## config.mk

```make
export PLATFORM = asap7
export DESIGN_NAME = hazard_stall_ctrl
export DESIGN_NICKNAME = d
export VERILOG_FILES = /design/src/rtl/hazard_stall_ctrl.sv
export SDC_FILE = /design/constraint.sdc
export NUM_CORES = 1
export LEC_CHECK = 0
export ABC_AREA = 0
export ABC_CLOCK_PERIOD_IN_PS = 1450
export BUFFER_PORTS_ARGS = -buffer_cell BUFx2_ASAP7_75t_R
export CORE_AREA = 1.5 1.5 10.3 10.5
export CORNER = WC
export CTS_CLUSTER_DIAMETER = 40
export DETAILED_ROUTE_END_ITERATION = 16
export DIE_AREA = 0 0 11.8 12
export GPL_TIMING_DRIVEN = 0
export PLACE_DENSITY = 0.73
export SLEW_MARGIN = 20
export SYNTH_ARGS = -nofsm -noshare
export SYNTH_HDL_FRONTEND = slang
export SYNTH_SLANG_ARGS = --single-unit
```

## constraint.sdc

```tcl
# times in ps, capacitances in fF
create_clock -name clk -period 1450 [get_ports clk]
set_input_delay 72.5 -clock clk [delete_from_list [all_inputs] [get_ports clk]]
set_output_delay 72.5 -clock clk [all_outputs]
set_load 0.5 [all_outputs]
```

## src/rtl/hazard_stall_ctrl.sv

```systemverilog
// Hazard/stall controller for the 5-stage MIPS core: Tuse/Tnew data stalls,
// HI/LO mult/div busy sequencer, and a saturating stall-cycle counter.
module hazard_stall_ctrl #(
  parameter int MULT_LAT = 5,
  parameter int DIV_LAT  = 10
) (
  input  logic        clk,
  input  logic        reset,
  input  logic [4:0]  D_rs,
  input  logic [4:0]  D_rt,
  input  logic [1:0]  D_Tuse_rs,
  input  logic [1:0]  D_Tuse_rt,
  input  logic        D_md,
  input  logic [4:0]  E_A3,
  input  logic [1:0]  E_Tnew,
  input  logic [4:0]  M_A3,
  input  logic [1:0]  M_Tnew,
  input  logic        E_md_start,
  input  logic        E_md_type,
  output logic        Stall,
  output logic        md_busy,
  output logic        md_done,
  output logic [31:0] stall_cnt
);

  typedef enum logic {IDLE, BUSY} state_t;

  localparam logic [3:0] MULT_LOAD = 4'(MULT_LAT - 1);
  localparam logic [3:0] DIV_LOAD  = 4'(DIV_LAT - 1);

  state_t     state;
  state_t     state_nxt;
  logic [3:0] cnt;
  logic [3:0] cnt_nxt;

  logic stall_rs;
  logic stall_rt;
  logic md_stall;

  // A Tuse of 3 marks an unused operand; $0 is hard-wired and never forwarded.
  assign stall_rs = (D_Tuse_rs != 2'd3) && (D_rs != 5'd0) &&
                    (((D_rs == E_A3) && (E_Tnew > D_Tuse_rs)) ||
                     ((D_rs == M_A3) && (M_Tnew > D_Tuse_rs)));

  assign stall_rt = (D_Tuse_rt != 2'd3) && (D_rt != 5'd0) &&
                    (((D_rt == E_A3) && (E_Tnew > D_Tuse_rt)) ||
                     ((D_rt == M_A3) && (M_Tnew > D_Tuse_rt)));

  assign md_stall = D_md && (md_busy || E_md_start);
  assign Stall    = stall_rs | stall_rt | md_stall;

  always_ff @(posedge clk) begin
    if (reset) begin
      state <= IDLE;
      cnt   <= 4'd0;
    end else begin
      state <= state_nxt;
      cnt   <= cnt_nxt;
    end
  end

  // Starts seen while BUSY (including the done cycle) are dropped.
  always_comb begin
    state_nxt = state;
    cnt_nxt   = cnt;
    case (state)
      IDLE: begin
        if (E_md_start) begin
          state_nxt = BUSY;
          cnt_nxt   = E_md_type ? DIV_LOAD : MULT_LOAD;
        end
      end
      BUSY: begin
        if (cnt != 4'd0) begin
          cnt_nxt = cnt - 4'd1;
        end else begin
          state_nxt = IDLE;
        end
      end
      default: begin
        state_nxt = IDLE;
        cnt_nxt   = 4'd0;
      end
    endcase
  end

  always_comb begin
    md_busy = (state == BUSY);
    md_done = (state == BUSY) && (cnt == 4'd0);
  end

  always_ff @(posedge clk) begin
    if (reset) begin
      stall_cnt <= 32'd0;
    end else if (Stall && (stall_cnt != 32'hFFFF_FFFF)) begin
      stall_cnt <= stall_cnt + 32'd1;
    end
  end

endmodule

```

==> results.yml, run 1 <==
logic_synthesis:
  synth-main-ff-cell: "DFFHQNx1"
  async_flop_share: 0
  synthDistinctLibCells: 29
  synth-seq-cells: 37
  synth_fp_nets: 329
  ys_seq_area_frac: 0.299
  postSynthAreaPerCell_sq_um: 0.122
  syn_inst: 296
  yosysWarningCount: 1
  netlist_area_sq_um: 36.1
power_and_ir_drop:
  cellPowerDensity_nw_per_um2: 1140
  p_leak_uw: 0.544
  peakVddDrop_uv: 472
worst_setup_path:
  reg2reg_setup_slack_ps: 809
  r2r_cells: 8
  reg2reg_from: "stall_cnt[2]"
  worst_setup_path_start_kind: "input port"
  arrival_ps: 570
  cp_max_fo: 10
  r2r_end: "stall_cnt[24]"
  end_kind: "output port"
  crit_type: "in -> out"
  required_ps: 1378
global_route:
  overflow: 0
  grt_pass1_wl_mm: 1.33
  grt_pass1_vias: 2818
  grt_usage: 0.0711
  grt_max_degree: 13
layout:
  final_cell_area_sq_um: 43.6
  layout_common_cells: "BUFx2 (88), INVx1 (45), DFFHQNx1 (37)"
  final_cells: 435
  final_layout_size_suffix_gt1_frac: 0.396
  fin_nets: 403
  postLayoutCoreUtil: 0.577
  syn_to_final_growth_pct: 20.7
  antenna_cells: 0
  layout_commonest_cell: "BUFx2"
timing:
  final.min_clock_period_ps: 642
  worst_clock_skew_ps: 8.53
  setup_viol_count_final: 0
  final.period_utilization: 0.443
  fin_ws_ps: 808
  fmax_mhz: 1560
  tns_ps: 0
  worstMarginPinSlew_ps: 162
  rsz0062_at_grt: "no"
  slew_headroom: 0.492
  slew_viol_final: 0
  hold_violations: 0
floorplanning:
  die_y_um: 12
  num_rows: 32
  core_sq_um: 75.6
  fp.dieW_um: 11.8
  io-pin-count: 68
  die-area_sq_um: 142
  start_util: 0.478
run_status:
  status: "finished, final reports clean"
clocking:
  cts_tree: "done"
  insertion_delay_ps: 81
  htreeDepth: 2
  clk_path_buf_depth: 2
  ctsResizeCount: 0
  post-cts-setup-buffers: 0
  root_buffer: "BUFx2"
  numCtsBuffers: 5
  clk_pin_slew_ps: 58
  postCtsHoldBufs: 0
  cts.sinks: 37
flow_run:
  drv_cap: 0
detailed_routing:
  route.detailed.drc: 0
  viasPerCell: 6.78
  dr.pass1.iters: 3
  ant_nets: 0
  routed_wl_um: 828
  drt-initial-drc-count: 82
  wl_per_cell_um: 1.90
  vias: 2949
hold_path:
  hold_start: "reset"
  holdPathEnd: "stall_cnt[21]"
  hold_path_depth: 3
  holdCritPathClass: "in -> reg"
place:
  dp_hpwl_um: 657
  gp_congestion: 0.506
  place_inst: 427
  dpl_worst_slack_ps: 812
  postPlaceCellArea_sq_um: 42.9
  port-buffer-count: 67
==> metal layers <==
| metal | track usage | wire [um] | vias to the layer above |
|---|---|---|---|
| M1 | - | - | 1184 |
| M2 | 0.153 | 309 | 1540 |
| M3 | 0.140 | 388 | 170 |
| M4 | 0.0225 | 70 | 55 |
| M5 | 0.0314 | 59 | 0 |
| M6 | 0 | 0 | 0 |
| M7 | 0 | 0 | - |
==> registers in the layout, indices dropped and copies added (netlist names) <==
| register | cells |
|---|---|
| cnt | 4 |
| md_busy | 1 |
| stall_cnt | 32 |
==> stage by stage <==
stage	hold slack (ps)	total power (uW)
5_1_grt	22.1	51.0
4_1_cts	24.2	49.8
3_5_place_dp	85.6	36.9
3_3_place_gp	84.2	36.9
6_report	23.9	49.7
2_1_floorplan	80.5	33.8
==> cells by family (layout without fill, tap and decap cells) <==
family                     count (synthesis)  count (layout)  share of synthesized area
buffers and inverters                     64             139                     0.0980
adders and majority gates                  2               2                    0.00726
xor gates and xnor gates                  22              22                     0.0976
AOI/OAI and AO/OA                         61              61                      0.208
DFF                                       37              37                      0.299
and+or+nand+nor                          110             110                      0.291
==> critical path, stage by stage <==
cell and delay [ps]:
BUFx2 30, XNOR2x2 44, AND3x1 37, AND3x1 37, AO22x1 38, AOI221x1 78
INVx1 50, BUFx2 64, BUFx2 71, BUFx2 44
==> report_power, final <==
part	internal, uW	switching, uW	leakage [uW]
Clock	5.51	8.28	0.0111
Sequential	24.3	0.601	0.0944
Combinational	5.59	4.94	0.439
==> worst max path at each step <==
stage            startpoint       endpoint  slack, ps  cells after the start
2_1_floorplan  stall_cnt[2]  stall_cnt[24]        878                      8
3_3_place_gp        D_rs[0]          Stall        815                     10
3_5_place_dp        D_rs[0]          Stall        812                     10
4_1_cts        stall_cnt[2]  stall_cnt[24]        811                      8
5_1_grt             md_busy          Stall        778                      7
6_report            D_rs[0]          Stall        808                     10
==> synthesized netlist by cell type (7+ instances only) <==
master     n  area (sq um)
INVx1     45          1.97
DFFHQNx1  37          10.8
OR3x1     22          1.92
XNOR2x2   22          3.53
AO21x1    19          1.66
AND3x1    17          1.49
BUFx2     16          1.17
NOR2x1    16          1.40
OR4x1     16          1.63
OA21x2    11          1.12
NAND2x1   10         0.875
OR5x1      8         0.933
AOI221x1   7          1.43
==> layout make-up <==
cell class                 instances  area, sq um
clock inverter                     2        0.146
inverter                          45         1.97
sequential                        37         10.8
fill                             443         32.0
timing repair buffer              67         4.88
tap                               64         1.87
clock buffer                       6        0.569
buffer                            19         1.57
multi-input combinational        195         21.8
No activity file was read; power rests on OpenSTA's default activity.
==> run 2: changes to the inputs <==
==> config.mk (replaced) <==
export PLATFORM = asap7
export DESIGN_NAME = hazard_stall_ctrl
export DESIGN_NICKNAME = d
export VERILOG_FILES = /design/src/rtl/hazard_stall_ctrl.sv
export SDC_FILE = /design/constraint.sdc
export NUM_CORES = 1
export LEC_CHECK = 0
export ABC_AREA = 1
export ABC_CLOCK_PERIOD_IN_PS = 610
export BUFFER_PORTS_ARGS = -buffer_cell BUFx2_ASAP7_75t_R
export CORE_AREA = 1.5 1.5 11.3 11.5
export CORNER = WC
export CTS_CLUSTER_DIAMETER = 40
export DETAILED_ROUTE_END_ITERATION = 16
export DIE_AREA = 0 0 12.8 13
export GPL_TIMING_DRIVEN = 0
export PLACE_DENSITY = 0.71
export SLEW_MARGIN = 20
export SYNTH_ARGS = -nofsm -noshare
export SYNTH_HDL_FRONTEND = slang
export SYNTH_SLANG_ARGS = --single-unit
==> constraint.sdc (replaced) <==
# times in ps, capacitances in fF
create_clock -name clk -period 610 [get_ports clk]
set_input_delay 30.5 -clock clk [delete_from_list [all_inputs] [get_ports clk]]
set_output_delay 30.5 -clock clk [all_outputs]
set_load 0.5 [all_outputs]
==> results.yml, run 2 <==
place:
  dp_hpwl_um: 727
  postPlaceCellArea_sq_um: 51.6
  gp_congestion: 0.515
  port-buffer-count: 66
clocking:
  cts_tree: "done"
  clk_pin_slew_ps: 56
  cts.sinks: 37
  numCtsBuffers: 5
  htreeDepth: 2
  clk_path_buf_depth: 2
  root_buffer: "BUFx2"
  insertion_delay_ps: 82
worst_setup_path:
  arrival_ps: 639
  required_ps: 674
  cp_max_fo: 10
  crit_family: "simple AND/OR/NAND/NOR gates"
  crit_chain: "NOR2x1 > NAND2x2 > NOR3x2 > NAND3x2 > NOR3x2 > AOI21x1 > BUFx6f > BUFx6f > NAND2x1 > AOI21x1"
  slowest_delay_ps: 111
  crit_type: "reg -> reg"
  cp_num_buf_inv: 2
  end_kind: "register"
  worst_setup_path_start_kind: "register"
  cp_slowest_cell: "DFFHQNx1"
layout:
  layout_common_cells: "BUFx2 (83), NOR2x1 (58), INVx1 (53)"
  fin_nets: 486
  layout_commonest_cell: "BUFx2"
  postLayoutCoreUtil: 0.552
  largest_reg_flops: 32
  final_cell_area_sq_um: 52.4
  final_layout_size_suffix_gt1_frac: 0.366
  syn_to_final_growth_pct: 17.2
  top_register: "stall_cnt"
  antenna_cells: 0
logic_synthesis:
  synthXorXnorAreaFrac: 0.158
  synth-seq-cells: 37
  synth_comb_area_leader: "simple AND/OR/NAND/NOR gates"
  synth_compound_area_frac: 0.200
  syn_inst: 378
  synth-main-ff-cell: "DFFHQNx1"
  ys_top_cells_by_area: "DFFHQNx1 (24%), NOR2x1 (11%), XOR2x2 (10%)"
  yosysWarningCount: 1
  synthAdderAreaFrac: 0
  yosys-top-cells-count: "NOR2x1 (58), INVx1 (53), NAND2x1 (44), DFFHQNx1 (37), OAI21x1 (37)"
  synth_top_cell_by_area: "DFFHQNx1"
  synth_fp_nets: 411
  yosysMostFrequentCell: "NOR2x1"
  ys_seq_area_frac: 0.241
  netlist_area_sq_um: 44.7
  synth-simple-area-share: 0.324
  yosys.area.top_type_share: 0.241
  async_flop_share: 0
  postSynthAreaPerCell_sq_um: 0.118
  synthDistinctLibCells: 27
timing:
  slew_headroom: 0.470
  hold_violations: 0
  setup_viol_count_final: 0
  worstMarginPinSlew_ps: 169
  final.min_clock_period_ps: 575
  final.period_utilization: 0.943
  tns_ps: 0
  worst_clock_skew_ps: 10.2
  slew_viol_final: 0
  rsz0062_at_grt: "no"
  fmax_mhz: 1740
  fin_hold_ws_ps: 6.16
power_and_ir_drop:
  p_leak_uw: 0.621
  peakVddDrop_uv: 1120
  cellPowerDensity_nw_per_um2: 2600
detailed_routing:
  viasPerCell: 6.01
  routed_wl_um: 873
  drt-initial-drc-count: 31
  route.detailed.drc: 0
  vias: 3159
  wl_per_cell_um: 1.66
  ant_nets: 0
  dr.pass1.iters: 2
floorplanning:
  num_rows: 36
  io-pin-count: 68
  core_sq_um: 95.0
  fp.dieW_um: 12.8
  start_util: 0.471
  die-area_sq_um: 166
  die_y_um: 13
global_route:
  grt_usage: 0.0660
  grt_pass1_vias: 3194
  grt_max_degree: 12
  grt_pass1_wl_mm: 1.44
  overflow: 0
run_status:
  status: "finished, final reports clean"
hold_path:
  holdCritPathClass: "in -> reg"
flow_run:
  drv_cap: 0
[run 2: cell types whose count changed after synthesis, moves of 13 or more]
| cell | previous run | this run |
|---|---|---|
| AND2x2 | 6 | 21 |
| AO21x1 | 19 | 6 |
| AOI21x1 | 6 | 25 |
| NAND2x1 | 10 | 44 |
| NOR2x1 | 16 | 58 |
| OAI21x1 | 4 | 37 |
| OR3x1 | 22 | 1 |
| OR4x1 | 16 | 1 |
| XOR2x2 | 0 | 29 |
[run 2: cell type report]
cell class	count	area (sq um)
clock buffer	7	0.554
tap	72	2.10
fill	568	42.6
inverter	53	2.32
buffer	13	1.12
multi-input combinational	275	30.5
clock inverter	1	0.0729
sequential	37	10.8
timing repair buffer	68	4.96
[run 2: metal layers]
layer,GRT usage,vias up,wire [um]
M1,-,1329,-
M7,0,-,0
M4,0.0238,44,65
M2,0.140,1662,347
M5,0.0221,0,44
M6,0,0,0
M3,0.135,124,415
[run 2: kinds of logic after synthesis]
group | after synthesis
compound gates | 78
xor+xnor | 44
buf+inv | 66
flops | 37
simple gates | 153
[run 2: per-stage QoR]
stage	total power, uW	cells	setup slack (ps)
finish	137	526	35.0
detailed placement	109	516	39.0
global placement	109	516	42.8
floorplan	98.3	378	98.3
global route	141	526	10.5
CTS	138	526	33.8
[run 2: worst paths after layout]
path | start | end | slack [ps] | depth (start not counted)
worst max-delay path | stall_cnt[0] | stall_cnt[4] | 35 | 10
worst min-delay path | E_md_start | cnt[3] | 6 | 3
worst min register to register | stall_cnt[31] | stall_cnt[31] | 96 | 3
worst max register to register | stall_cnt[0] | stall_cnt[4] | 35 | 10
[run 2: power by group]
group,switching (uW),leakage [uW],internal (uW),total [uW]
logic,22.1,0.515,20.7,43.3
clock network,19.4,0.00860,10.7,30.1
registers,2.53,0.0975,60.5,63.1
total,44.0,0.621,91.8,137
[run 2: tightest hold or removal path, cell delays in order]
cell and delay [ps]:
BUFx2 25, AND3x1 23, OA21x2 34
[run 2: repair_timing]
item	in CTS	in global routing
hold buffers	2	0
resized for setup	0	0
setup buffers	0	0
hold endpoints to repair	1	0
==> run 3: changes to the inputs <==
--- a/config.mk
+++ b/config.mk
@@ -8,13 +8,14 @@
 export ABC_AREA = 1
 export ABC_CLOCK_PERIOD_IN_PS = 610
 export BUFFER_PORTS_ARGS = -buffer_cell BUFx2_ASAP7_75t_R
-export CORE_AREA = 1.5 1.5 11.3 11.5
+export CORE_AREA = 1.5 1.5 8.5 15.5
 export CORNER = WC
 export CTS_CLUSTER_DIAMETER = 40
 export DETAILED_ROUTE_END_ITERATION = 16
-export DIE_AREA = 0 0 12.8 13
+export DIE_AREA = 0 0 10 17
 export GPL_TIMING_DRIVEN = 0
-export PLACE_DENSITY = 0.71
+export PLACE_DENSITY = 0.7
+export RECOVER_POWER = 100
 export SLEW_MARGIN = 20
 export SYNTH_ARGS = -nofsm -noshare
 export SYNTH_HDL_FRONTEND = slang
==> results.yml, run 3 (synthesis results as in run 2) <==
run_status:
  status: "finished, final reports clean"
place:
  dp_hpwl_um: 806
  dpl_worst_slack_ps: 36.6
  gp_congestion: 0.619
  port-buffer-count: 66
detailed_routing:
  dr.pass1.iters: 2
  drt-initial-drc-count: 41
  route.detailed.drc: 0
  ant_nets: 0
  wl_per_cell_um: 1.67
  vias: 3087
  routed_wl_um: 927
  viasPerCell: 5.56
timing:
  slew_headroom: 0.476
  slew_viol_final: 0
  fin_ws_ps: 35.6
  tns_ps: 0
  final.period_utilization: 0.942
  worstMarginPinSlew_ps: 168
  fmax_mhz: 1740
  rsz0062_at_grt: "no"
  hold_violations: 0
  setup_viol_count_final: 0
  final.min_clock_period_ps: 574
  worst_clock_skew_ps: 5.17
clocking:
  numCtsBuffers: 5
  insertion_delay_ps: 80
  root_buffer: "BUFx4"
  ctsResizeCount: 0
  clk_path_buf_depth: 2
  htreeDepth: 2
  cts_tree: "done"
  clk_pin_slew_ps: 34
  cts.sinks: 37
floorplanning:
  start_util: 0.466
  io-pin-count: 68
  fp.dieW_um: 10
  num_rows: 51
  core_sq_um: 95.9
  die-area_sq_um: 170
  die_y_um: 17
global_route:
  grt_max_degree: 11
  grt_pass1_wl_mm: 1.49
  overflow: 0
  grt_usage: 0.0695
  grt_pass1_vias: 3216
worst_setup_path:
  crit_chain: "NOR2x1 > NAND2x2 > NOR3x2 > NAND3x2 > NOR3x2 > AOI21x1 > BUFx2 > OAI21x1 > NOR2x1"
  crit_family: "simple AND/OR/NAND/NOR gates"
  cp_num_buf_inv: 1
  slowest_delay_ps: 105
  crit_type: "reg -> reg"
  arrival_ps: 633
  required_ps: 669
  cp_slowest_cell: "DFFHQNx1"
  worst_setup_path_start_kind: "register"
  end_kind: "register"
  cp_max_fo: 10
layout:
  layout_common_cells: "BUFx2 (80), NOR2x1 (58), INVx1 (53)"
  syn_to_final_growth_pct: 19.2
  largest_reg_flops: 32
  layout_commonest_cell: "BUFx2"
  fin_nets: 486
  antenna_cells: 0
  top_register: "stall_cnt"
  fill_cells: 565
  final_layout_size_suffix_gt1_frac: 0.364
hold_path:
  holdCritPathClass: "in -> reg"
power_and_ir_drop:
  p_leak_uw: 0.623
  peakVddDrop_uv: 798
  design_power_total_uw: 140
  cellPowerDensity_nw_per_um2: 2630
flow_run:
  drv_cap: 0
-- run 3: cell count changes in the layout (fill, tap and decap cells not counted) --
cell,before,now
BUFx2,83,80
BUFx3,2,0
BUFx4,0,5
INVx3,1,0
-- run 3: path summary, 6_finish.rpt --
kind,depth (start not counted),slack [ps],from,end
hold / removal,4,13,reset,stall_cnt[31]
setup reg to reg,9,36,stall_cnt[0],stall_cnt[21]
hold reg to reg,3,98,stall_cnt[31],stall_cnt[31]
setup / recovery,9,36,stall_cnt[0],stall_cnt[21]
-- run 3: area by class of cell --
type	count	area (sq um)	share of cell area
Buffer	13	1.09	0.0205
Sequential cell	37	10.8	0.202
Clock buffer	7	0.700	0.0131
Tap cell	102	2.97	0.0558
Multi-Input combinational cell	275	30.5	0.572
Inverter	53	2.32	0.0435
Timing Repair Buffer	68	4.96	0.0930
-- run 3: routing by layer --
metal,track usage,wire length [um]
M4,0.0221,58
M6,0,0
M2,0.110,286
M5,0.0248,35
M7,0,0
M3,0.173,547
-- run 3: repair_timing --
action                    in CTS  in global routing
hold buffers                   2                  0
hold endpoints to repair       1                  0
setup buffers                  0                  0
-- run 3: power breakdown --
part           total (uW)  internal, uW  switching [uW]
logic                43.5          20.6            22.4
registers            63.5          60.7            2.62
clock network        33.5          15.2            18.4
-- run 3: through the flow --
stage / hold slack, ps / area, sq um / utilization / instances
floorplan: 56.1 / 44.7 / - / 378
global placement: 57.4 / 52.5 / 0.547 / 546
detailed placement: 58.4 / 52.5 / 0.547 / 546
CTS: 9.98 / 53.3 / 0.556 / 555
global route: 8.54 / 53.3 / 0.556 / 555
finish: 13.1 / 53.3 / 0.556 / 555
-- run 3: worst min-delay path, stage by stage --
cell and delay, ps:
BUFx2 19, BUFx2 28, BUFx2 27, NOR2x1 13
